===== config.mk =====
export PLATFORM = ihp-sg13g2
export DESIGN_NAME = adder32_mw_seq
export DESIGN_NICKNAME = d
export VERILOG_FILES = /design/src/rtl/adder32_mw_seq.sv
export SDC_FILE = /design/constraint.sdc
export NUM_CORES = 1
export LEC_CHECK = 0
export BUFFER_PORTS_ARGS = -buffer_cell sg13g2_buf_4
export CORE_MARGIN = 22
export CORE_UTILIZATION = 54
export DETAILED_ROUTE_END_ITERATION = 7
export GPL_TIMING_DRIVEN = 0
export PLACE_DENSITY = 0.88
export SLEW_MARGIN = 20
export SYNTH_ARGS = -nofsm -noshare
export SYNTH_HDL_FRONTEND = slang
export SYNTH_SLANG_ARGS = --single-unit
export TNS_END_PERCENT = 100

===== constraint.sdc =====
create_clock -name clk -period 1.3 [get_ports clk]
set_clock_uncertainty 0.05 [all_clocks]
set_input_delay 0.195 -clock clk [delete_from_list [all_inputs] [get_ports clk]]
set_output_delay 0.195 -clock clk [all_outputs]
set_load 0.02 [all_outputs]

===== src/rtl/adder32_mw_seq.sv =====


module adder32_mw_seq #(
    parameter int WORDS = 4
) (
    input  logic                clk,
    input  logic                rst_n,
    input  logic                req_valid,
    output logic                req_ready,
    input  logic                req_op,
    input  logic [WORDS*32-1:0] req_a,
    input  logic [WORDS*32-1:0] req_b,
    output logic [31:0]         add_a,
    output logic [31:0]         add_b,
    output logic                add_cin,
    input  logic [31:0]         add_sum,
    input  logic                add_cout,
    output logic                rsp_valid,
    input  logic                rsp_ready,
    output logic [WORDS*32-1:0] rsp_sum,
    output logic                rsp_carry,
    output logic                rsp_ovf
);
    localparam int IW = (WORDS > 1) ? $clog2(WORDS) : 1;
    localparam logic [IW-1:0] LAST = IW'(WORDS - 1);

    typedef enum logic [1:0] {IDLE, RUN, DONE} state_t;

    state_t                   state;
    logic [IW-1:0]            idx;
    logic                     carry_reg;
    logic                     op_reg;
    logic [WORDS-1:0][31:0]   a_reg;
    logic [WORDS-1:0][31:0]   b_reg;   // B already inverted for subtract
    logic [WORDS-1:0][31:0]   sum_reg;
    logic                     ovf_last;

    assign req_ready = (state == IDLE);
    assign rsp_valid = (state == DONE);
    assign rsp_sum   = sum_reg;

    // Signed overflow of the whole operation, judged on the most significant word.
    assign ovf_last = (a_reg[WORDS-1][31] == b_reg[WORDS-1][31]) &&
                      (add_sum[31] != a_reg[WORDS-1][31]);

    // Feed the shared adder only while running; idle it at zero otherwise.
    always_comb begin
        add_a   = 32'd0;
        add_b   = 32'd0;
        add_cin = 1'b0;
        if (state == RUN) begin
            add_a   = a_reg[idx];
            add_b   = b_reg[idx];
            add_cin = (idx == '0) ? op_reg : carry_reg;
        end
    end

    // Sequencer: latch operands, walk the words LSW first, hold the result for the client.
    always_ff @(posedge clk or negedge rst_n) begin
        if (!rst_n) begin
            state     <= IDLE;
            idx       <= '0;
            carry_reg <= 1'b0;
            op_reg    <= 1'b0;
            a_reg     <= '0;
            b_reg     <= '0;
            sum_reg   <= '0;
            rsp_carry <= 1'b0;
            rsp_ovf   <= 1'b0;
        end else begin
            case (state)
                IDLE: begin
                    if (req_valid) begin
                        a_reg  <= req_a;
                        b_reg  <= req_op ? ~req_b : req_b;
                        op_reg <= req_op;
                        idx    <= '0;
                        state  <= RUN;
                    end
                end
                RUN: begin
                    sum_reg[idx] <= add_sum;
                    carry_reg    <= add_cout;
                    if (idx == LAST) begin
                        rsp_carry <= add_cout;
                        rsp_ovf   <= ovf_last;
                        state     <= DONE;
                    end else begin
                        idx <= idx + 1'b1;
                    end
                end
                DONE: begin
                    if (rsp_ready) begin
                        state <= IDLE;
                    end
                end
                default: state <= IDLE;
            endcase
        end
    end
endmodule


## After elaboration in Yosys (flattened, before gate mapping)

Cells that the tools add are included.

- Bits of input ports: 294
- Bits in registers: 392
- Word-level logic and storage cells: 59
- Output and inout port bits: 197

- Add/sub/neg operators: 1
- Equal/unequal tests: 9
- Bitwise logic cells: 1
- Reduce and logical (&&, ||, !) cells: 9
- Magnitude comparators: 2
- Multiplexer cells: 19

Operators by type and width:

| cell | count |
|---|---|
| two-way mux 32 bit | 5 |
| binary-select mux 32 bit (select 2 bit) | 2 |
| bitwise mux 128 bit | 1 |
| two-way mux 128 bit | 1 |
| inverter 128 bit | 1 |
| demux 32 bit (select 2 bit) | 1 |
| two-way mux 2 bit | 5 |
| one-hot mux 2 bit (3 select lines) | 1 |
| AND reduction 3 bit | 2 |
| equality test 2 bit, second input constant | 2 |
| logical NOT 2 bit | 2 |
| inequality test 2 x 1 -> 1 bit, second input constant | 2 |
| inequality test 2 bit, second input constant | 2 |
| one-hot mux 2 bit (2 select lines) | 1 |
| AND reduction 2 bit | 2 |
| < comparator 2 x 3 -> 1 bit, second input constant | 1 |
| adder 2 x 1 -> 2 bit, second input constant | 1 |
| equality test 2 x 1 -> 1 bit, second input constant | 1 |
| greater-or-equal comparator 2 x 1 -> 1 bit, second input constant | 1 |
| logical AND 1 bit | 2 |
| two-way mux 1 bit | 2 |
| nonzero test 2 bit | 1 |
| equality test 1 bit | 1 |
| inequality test 1 bit | 1 |

## Longest topological paths before layout

Gate-level depths: netlist (run 1).

- Depth in word-level cells: 5
- Depth in mapped cells: 6
- Gate-level depth less buffers: 3

## Worst setup path before layout (run 1)

No wires, ideal clock.

- Path kind: flip-flop to output port
- Start: register idx[1]
- End: output port add_a[0]
- Cell stages (with the launch flop): 6
- Slack: 233 ps
- Arrival time: 822 ps
- Data required time: 1,055 ps
- Cell sequence: dfrbpq_1 -> buf_2 -> buf_8 -> buf_8 -> mux4_1 -> and2_1

- Word-level cells in the longest chain between the ends: 3

Ends and longest elaborated chain:

| element | RTL line | text |
|---|---|---|
| start, declared | 30 | `logic [IW-1:0] idx;` |
| start signal, assigned | 89 | `idx <= idx + 1'b1;` |
| binary-select mux 32 bit (select 2 bit) | 52 | `add_a = a_reg[idx];` |
| two-way mux 32 bit (not written as such) | 52 |  |
| two-way mux 32 bit | 51 | `if (state == RUN) begin` |
| end, declared | 13 | `output logic [31:0] add_a,` |

No other way between the ends. The select of a mux whose other input is x is not followed.

## Final worst setup path (run 1)

- Start: register idx[1]
- End: output port add_b[26]

- Word-level cells in the longest chain between the ends: 3

Ends and longest elaborated chain:

| element | RTL line | text |
|---|---|---|
| binary-select mux 32 bit (select 2 bit) | 53 | `add_b = b_reg[idx];` |
| two-way mux 32 bit (not written as such) | 53 |  |
| two-way mux 32 bit | 51 |  |
| end, declared | 14 | `output logic [31:0] add_b,` |

No other way between the ends. The select of a mux whose other input is x is not followed.

==> results of run 1 <==
-- path summary, 6_finish.rpt --
check | cells past startpoint | end | slack, ns | from
min reg2reg | 1 | b_reg[71] | 0.27 | b_reg[71]
max in group asynchronous | 6 | a_reg[23] | 0.05 | rst_n
max | 7 | add_b[26] | -0.32 | idx[1]
min | 2 | rsp_sum[37] | 0.03 | add_sum[5]
max reg2reg | 9 | b_reg[24] | 0.03 | state[0]
min in group asynchronous | 3 | b_reg[78] | 0.33 | rst_n
-- per-layer routing --
metal   vias to the layer above  share of wire (%)  global-route usage, %
Metal5                        -             0.0029                      0
Metal4                        2                5.6                   1.33
Metal3                      603                 41                   22.4
Metal2                     7273                 53                   39.3
Metal1                     6240                  -                      -
-- per-stage QoR --
stage	power (mW)	std cells	util [%]	cell area, um^2
after floorplan	39.3	1142	-	32800
after global placement	47.2	1631	66.9	39900
after detailed placement	48.4	1774	68.7	40900
after CTS	62.3	2009	80.7	48100
after global routing	66.2	2024	81.8	48700
final	64.7	2024	81.8	48700
-- critical path, cell delays in order (launching register included) --
cell and delay (ns):
dfrbpq_2 0.22, buf_16 0.09, buf_16 0.08, buf_16 0.07
buf_16 0.07, mux4_1 0.29, and2_2 0.14, buf_8 0.09
-- cells in the final DEF (no fill, tap or decap), types with 2 or more instances in the layout --
master         instances
nand3b_1               3
buf_8                124
xor2_1               128
buf_1                 92
dfrbpq_2               3
dfrbpq_1             389
buf_2                 35
nand2b_1               3
dlygate4sd3_1        157
mux2_1               387
mux4_1                64
buf_4                468
and2_2                22
and2_1                43
o21ai_1                3
mux2_2                 2
buf_16                89
-- where the power goes --
part	total, mW	switching, mW	internal, mW
Combinational	26.5	10.5	16.0
Clock	10.5	3.79	6.72
Sequential	27.7	2.89	24.8
Total	64.7	17.2	47.5
-- timing repair --
item / 4_1_cts / 5_1_grt
hold buffers: 150 / 7
setup buffers: 20 / 10
pin swaps: 29 / 16
endpoints found under the setup margin: 434 / 355
gates resized for setup: 257 / 63
endpoints found under the hold margin: 189 / 7
-- layout make-up --
cell class	instances	area [um^2]	share of cell area (%)
Multi-Input combinational cell	666	12200	25.1
Sequential cell	392	19200	39.4
Buffer	82	1860	3.81
Clock buffer	65	2750	5.65
Timing Repair Buffer	818	12700	26.1
Inverter	1	5.44	0.0112
-- cells by family after synthesis --
| kind of cell | Yosys count |
|---|---|
| AOI/OAI and AO/OA | 6 |
| xor gates and xnor gates | 128 |
| buffers and inverters | 84 |
| DFF | 392 |
| muxes | 453 |
| and+or+nand+nor | 79 |
==> flow_summary_export.csv, run 1 <==
group,metric,value,unit
synth,synthMuxAreaShare,29.0,%
layout,drive_gt1_share,37.0,%
synth,synth_area_per_cell,28.7,um^2
critical_path,path_class,"reg -> out",
clock_tree,cts_tree,"built",
sta,fin_crit,1.62,ns
sta,worst_slew_pin_slew,0.381,ns
floorplan,core,59600,um^2
power_and_ir_drop,power_per_cell_area,1330,nW/um^2
synth,yosysMostFrequentCell,"dfrbpq_1",
global_route,grt_pass1_vias,14200,
synth,syn_inst,1142,
layout,area_growth,48.7,%
synth,syn_nets,1436,
detailed_routing,metal4_length,5.85,mm
sta,hold_viol,0,
place,pre_cts_ws,-0.875,ns
global_route,grt_overflow,0,
detailed_routing,drt_iter0_drc,1170,
floorplan,die_area,84300,um^2
global_route,globalRouteTotalUtil,15.3,%
detailed_routing,wl_metal3,43.0,mm
layout,nFillCells,1610,
critical_path,cp.required,1.05,ns
clock_tree,htreeDepth,3,
synth,synth_xor_area_share,5.67,%
sta,fin_crit_sh,125,%
detailed_routing,vias,14100,
critical_path,start_kind,"flip-flop",
run_status,violations,"negative setup slack",
synth,ys.flop_type,"dfrbpq_1",
clock_tree,clkTransAtPathRegs,0.03,ns
clock_tree,cts_buffer_depth,3,
run_status,status,"complete, but fails checks",
clock_tree,clk_latency,0.33,ns
synth,synth.cell_area,32800,um^2
synth,yosysWarningCount,1,
global_route,grt_max_degree,9,
layout,diodes,0,
sta,slew_viol_final,0,
floorplan,nWellTaps,0,
detailed_routing,drt_drc_violations_left,0,
detailed_routing,drtAntennaViolNets,0,
floorplan,pin_count,491,
detailed_routing,wire_per_inst,51.9,um
synth,netlist_top_cells_area,"dfrbpq_1 (59%), mux2_1 (21%), mux4_1 (7.4%), xor2_1 (5.7%), buf_8 (3.1%)",
min_path,min_path_type,"in -> reg",
floorplan,die_y,290,um
place,gp_congestion,0.644,
sta,rsz0062_at_grt,"true",
synth,yosys.area.top_type_share,58.6,%
detailed_routing,via_per_inst,6.98,
sta,fin_setup_tns,-15.22,ns
detailed_routing,wl,105,mm
layout,layout.nets,2313,
detailed_routing,drt_pass1_iterations,5,
floorplan,dieWidth,290,um
clock_tree,cts_buffers,58,
sta,whs,0.0251,ns
sta,final-setup-viol-count,65,
critical_path,path_max_fanout,7,
sta,maxSlewHeadroom,84.8,%
sta,worst_slack,-0.323,ns
synth,synth_commonest_cells,"dfrbpq_1 (392), mux2_1 (387), xor2_1 (128), and2_1 (65), mux4_1 (64)",
synth,ys_types,25,
synth,synth_area_leader_cell,"dfrbpq_1",
critical_path,critPathArrivalTime,1.38,ns
flow_run,drv_cap,0,
synth,synth_comb_area_leader,"multiplexers",
synth,synth-compound-area-share,0.183,%
sta,drv_fanout,0,
critical_path,endpoint_kind,"output pin",
floorplan,initial_core_util,55.0,%
power_and_ir_drop,peakVddDrop,40300,uV
power_and_ir_drop,leakagePower,1340,nW
global_route,grt_pass1_wl,140,mm
place,dp_hpwl,68.4,mm
synth,ys_seq_area_share,58.6,%
place,portBuffers,489,
clock_tree,cts_root_buf,"buf_8",
synth,synth-simple-area-share,2.26,%
global_route,antenna_found_initial,0,
detailed_routing,wl_metal2,56.2,mm
clock_tree,clock-sinks,392,
floorplan,row_count,64,
sta,fmax,616,MHz
synth,ys_seq_elements,392,
(Power assumes the default switching activity.)
==> inputs of run 2 (changes only) <==
Settings changed: CAP_MARGIN set to 20, GPL_TIMING_DRIVEN 0 to not set, PLACE_DENSITY 0.88 to 0.83.
==> run 2 against run 1 <==
  * The flow still finishes with violations (negative setup slack)
  * Hold slack gained 0.016 ns
  * Non-clock buffer count decreased by 5
  * Sequential power barely moved
==> flow_summary_export.csv, run 2 (synthesis gave the netlist of run 1 again) <==
group,metric,value,unit
run_status,status,"complete, but fails checks",
run_status,violations,"negative setup slack",
floorplan,die_area,84300,um^2
clock_tree,clock-sinks,392,
global_route,antenna_found_initial,0,
sta,drv_fanout,0,
sta,worst_slack,-0.224,ns
global_route,grt_max_degree,9,
floorplan,nWellTaps,0,
detailed_routing,drt_drc_violations_left,0,
power_and_ir_drop,power,61.4,mW
clock_tree,cts_buffer_depth,3,
critical_path,ff2ff_path_depth,8,
global_route,grt_pass1_vias,14100,
sta,hold_viol,0,
floorplan,die_y,290,um
critical_path,path_class,"reg -> out",
critical_path,critPathArrivalTime,1.28,ns
detailed_routing,wl,92.9,mm
critical_path,endpoint_kind,"output pin",
min_path,holdPathEnd,"a_reg[8]",
detailed_routing,via_per_inst,6.64,
layout,drive_gt1_share,35.7,%
sta,final-setup-viol-count,65,
critical_path,reg2reg_to,"rsp_sum[45]",
layout,layout.nets,2308,
place,dp_hpwl,61.4,mm
detailed_routing,drt_pass1_iterations,5,
floorplan,core,59600,um^2
layout,layout_commonest_cell,"buf_4",
sta,slew_viol_final,0,
power_and_ir_drop,peakVddDrop,16200,uV
sta,rsz0062_at_grt,"true",
detailed_routing,drtAntennaViolNets,0,
sta,fin_crit_sh,117,%
detailed_routing,wire_per_inst,46.0,um
place,portBuffers,490,
power_and_ir_drop,leakagePower,1360,nW
layout,finish.utilization,79.5,%
power_and_ir_drop,power_per_cell_area,1300,nW/um^2
layout,diodes,0,
sta,fmax,656,MHz
clock_tree,clk_latency,0.34,ns
floorplan,dieWidth,290,um
min_path,min_from,"req_a[8]",
clock_tree,clkTransAtPathRegs,0.03,ns
sta,maxSlewHeadroom,89.6,%
critical_path,path_max_fanout,7,
floorplan,initial_core_util,55.0,%
clock_tree,cts_tree,"built",
floorplan,row_count,64,
detailed_routing,vias,13400,
critical_path,r2r_slack,0.02,ns
floorplan,pin_count,491,
place,gp_congestion,0.641,
layout,nFillCells,1759,
global_route,grt_pass1_wl,128,mm
critical_path,reg2reg_from,"state[0]",
global_route,grt_overflow,0,
critical_path,cp.required,1.05,ns
flow_run,drv_cap,0,
min_path,min_path_type,"in -> reg",
layout,area_growth,44.5,%
min_path,min_delay_path_depth,2,
critical_path,start_kind,"flip-flop",
clock_tree,cts_root_buf,"buf_8",
clock_tree,cts_buffers,58,
sta,fin_crit,1.52,ns
detailed_routing,drt_iter0_drc,907,
layout,final_cell_mix,"buf_4 (489), dfrbpq_1 (389), mux2_1 (387), dlygate4sd3_1 (160), xor2_1 (128)",
place,pre_cts_ws,-0.000566,ns
global_route,globalRouteTotalUtil,13.7,%
clock_tree,htreeDepth,3,
sta,worst_slew_pin_slew,0.262,ns
-- run 2: cell types whose count changed in the layout (fill, tap and decap cells not counted) --
cell,delta
dlygate4sd3_1,+3
buf_4,+21
nor2b_2,+1
buf_8,-54
and2_1,+5
a21oi_2,-1
nor2b_1,-1
buf_2,+28
buf_16,-18
a21oi_1,+1
buf_1,+15
and2_2,-5
-- run 2: through the flow --
stage	setup TNS, ns	instance area, um^2	hold slack (ns)	std cells
after floorplan	0	32800	0.242	1142
after global placement	0	40900	0.258	1778
after detailed placement	-0.000961	40900	0.259	1781
after CTS	-11.41	46900	0.00106	2010
after global routing	-15.90	47300	0.00273	2019
final	-9.53	47300	0.0406	2019
-- run 2: worst max path at each step --
stage / start / end / slack [ns]
after floorplan: idx[1] / add_a[0] / 0.23
after global placement: state[0] / a_reg[54] / 0.05
after detailed placement: state[0] / a_reg[113] / -0.0006
after CTS: idx[1] / add_b[9] / -0.20
after global routing: idx[1] / add_b[29] / -0.28
final: idx[0] / add_a[25] / -0.22
-- run 2: layout make-up --
type                    count  area [um^2]  area share (%)
flip-flops and latches    392        19200            40.6
repair buffers            895        13200            27.8
multi-input cells         666        12200            25.8
clock buffers              65         2750            5.81
inverters                   1         5.44          0.0115
-- run 2: critical path: stages, from the launching register on --
cell	delay (ns)
dfrbpq_2	0.23
buf_1	0.16
buf_4	0.17
mux4_1	0.18
and2_1	0.10
buf_4	0.09
-- run 2: timing repair --
action | CTS | global route
pin swaps | 3 | 33
endpoints found under the setup margin | 81 | 273
hold buffers | 156 | 4
hold endpoints to repair | 218 | 7
setup buffers | 8 | 5
resized for setup | 88 | 48
-- run 2: per-layer routing --
metal   vias to the layer above  wire (um)  GRT usage [%]
Metal5                        -         28              0
Metal4                        4       3620          0.735
Metal3                      447      37800           20.1
Metal2                     6757      51500           35.6
Metal1                     6205          -              -
-- run 2: power breakdown --
part           internal, mW  switching, mW  total [mW]
logic                  14.0           9.42        23.4
registers              24.8           2.81        27.6
clock network          6.72           3.71        10.4
==> inputs of run 3 (changes only) <==
Settings changed: REMOVE_ABC_BUFFERS set to 1.
==> run 3 against run 2 <==
  * The flow still finishes with violations (negative setup slack)
  * Via count down 3.9%
  * Global-route usage down 1.1 points
  * First-iteration DRC count up 4.1%
  * Utilization up 0.45 points
  * Critical endpoint is now add_b[3]
==> flow_summary_export.csv, run 3 (synthesis gave the netlist of run 1 again) <==
group,metric,value,unit
run_status,status,"complete, but fails checks",
run_status,violations,"negative setup slack",
sta,fmax,646,MHz
detailed_routing,wire_per_inst,44.7,um
sta,maxSlewHeadroom,88.5,%
clock_tree,clkTransAtPathRegs,0.03,ns
floorplan,dieWidth,290,um
floorplan,pin_count,491,
power_and_ir_drop,power,62.0,mW
critical_path,crit_end,"add_b[3]",
floorplan,core,59600,um^2
place,gp_congestion,0.650,
sta,rsz0062_at_grt,"true",
critical_path,r2r_slack,-0.01,ns
global_route,globalRouteTotalUtil,12.6,%
layout,nFillCells,1756,
global_route,grt_util_metal4,0.449,%
clock_tree,cts_buffers,58,
floorplan,die_area,84300,um^2
sta,fin_crit,1.55,ns
layout,diodes,0,
critical_path,endpoint_kind,"output pin",
global_route,grt.busiest_layer,"Metal2",
floorplan,die_y,290,um
critical_path,ff2ff_path_depth,7,
layout,final_cell_mix,"buf_4 (486), dfrbpq_1 (388), mux2_1 (386), dlygate4sd3_1 (137), xor2_1 (128)",
sta,worst_slew_pin_slew,0.289,ns
power_and_ir_drop,power_per_cell_area,1300,nW/um^2
layout,register_area,19200,um^2
layout,layout.nets,2292,
critical_path,reg2reg_to,"rsp_sum[49]",
detailed_routing,vias,12900,
critical_path,cp-startpoint,"idx[1]",
critical_path,reg2reg_from,"state[0]",
floorplan,initial_core_util,55.0,%
sta,hold_viol,0,
power_and_ir_drop,seq_power_share,44.4,%
clock_tree,htreeDepth,3,
place,dp_hpwl,61.7,mm
detailed_routing,wl,89.6,mm
critical_path,cp.required,1.05,ns
floorplan,nWellTaps,0,
global_route,grt_pass1_wl,119,mm
global_route,antenna_found_initial,0,
sta,worst_slack,-0.249,ns
detailed_routing,drtAntennaViolNets,0,
layout,multi_input_area,12200,um^2
floorplan,row_count,64,
critical_path,critPathArrivalTime,1.30,ns
power_and_ir_drop,switchingPower,15.7,mW
clock_tree,clock-sinks,392,
global_route,grt_overflow,0,
power_and_ir_drop,internal-power,46.3,mW
detailed_routing,drt_pass1_iterations,4,
global_route,grt_max_degree,9,
critical_path,path_max_fanout,6,
clock_tree,cts_buffer_depth,3,
power_and_ir_drop,switching_share,25.3,%
clock_tree,cts_root_buf,"buf_8",
global_route,grtUsagemetal3,20.8,%
min_path,min_path_type,"in -> reg",
clock_tree,cts_tree,"built",
power_and_ir_drop,leakagePower,1360,nW
sta,drv_fanout,0,
layout,area_growth,45.3,%
detailed_routing,via_per_inst,6.44,
sta,fin_setup_tns,-9.74,ns
critical_path,start_kind,"flip-flop",
clock_tree,clk_latency,0.33,ns
sta,final-setup-viol-count,69,
sta,fin_crit_sh,119,%
power_and_ir_drop,combPwrFrac,39.0,%
detailed_routing,drt_iter0_drc,944,
layout,drive_gt1_share,36.3,%
layout,layout_commonest_cell,"buf_4",
sta,slew_viol_final,0,
place,portBuffers,490,
global_route,grt_util_metal2,30.0,%
power_and_ir_drop,peakVddDrop,21300,uV
power_and_ir_drop,clockPowerShare,16.6,%
critical_path,path_class,"reg -> out",
flow_run,drv_cap,0,
global_route,grt_pass1_vias,13600,
detailed_routing,drt_drc_violations_left,0,
[run 3: power by group through the flow]
stage | Combinational [mW] | Clock (mW) | Sequential (mW)
5_1_grt | 25.2 | 10.7 | 28.0
4_1_cts | 22.7 | 10.2 | 27.2
2_1_floorplan | 10.0 | 0 | 26.0
3_5_place_dp | 20.6 | 0 | 27.2
3_3_place_gp | 20.3 | 0 | 27.1
6_report | 24.2 | 10.3 | 27.6
[run 3: worst min-delay path by stage]
stage | to | slack (ns) | startpoint | depth (start not counted)
5_1_grt | a_reg[12] | -0.004 | req_a[12] | 2
4_1_cts | a_reg[75] | 0.0001 | req_a[75] | 2
2_1_floorplan | a_reg[0] | 0.24 | rst_n | 0
6_report | a_reg[12] | 0.02 | req_a[12] | 2
3_5_place_dp | b_reg[86] | 0.26 | b_reg[86] | 1
3_3_place_gp | b_reg[90] | 0.26 | b_reg[90] | 1
[run 3: what timing repair did]
action / in CTS / in global routing
setup endpoints to repair: 78 / 89
resized for setup: 86 / 49
hold buffers: 92 / 45
endpoints found under the hold margin: 96 / 53
setup buffers: 18 / 13
cloned: 0 / 0
pin swaps: 37 / 24
[run 3: routing by layer]
metal,up-vias,wire length (um)
Metal1,6188,-
Metal5,-,3
Metal4,2,2560
Metal3,300,39700
Metal2,6401,47300
[run 3: critical path: stages (launching register included)]
cell,delay [ns]
dfrbpq_2,0.23
buf_16,0.10
buf_1,0.09
buf_8,0.09
mux4_1,0.25
and2_1,0.11
buf_4,0.10
[run 3: final cells by class]
cell class                      count  share of cell area, %
Clock buffer                       65                   5.78
Inverter                            1                 0.0229
Multi-Input combinational cell    666                   25.6
Sequential cell                   392                   40.4
Timing Repair Buffer              879                   28.2
[run 3: stage by stage]
step / std cells / area (um^2) / worst slack [ns] / hold slack [ns] / utilization (%)
5_1_grt: 2003 / 47600 / -0.336 / -0.00360 / 79.9
2_1_floorplan: 1059 / 31400 / -3.57 / 0.242 / -
3_3_place_gp: 1771 / 41100 / 0.0417 / 0.258 / 69.1
6_report: 2003 / 47600 / -0.249 / 0.0171 / 79.9
3_5_place_dp: 1775 / 41200 / -0.138 / 0.259 / 69.1
4_1_cts: 1947 / 46400 / -0.190 / 0.000149 / 77.9
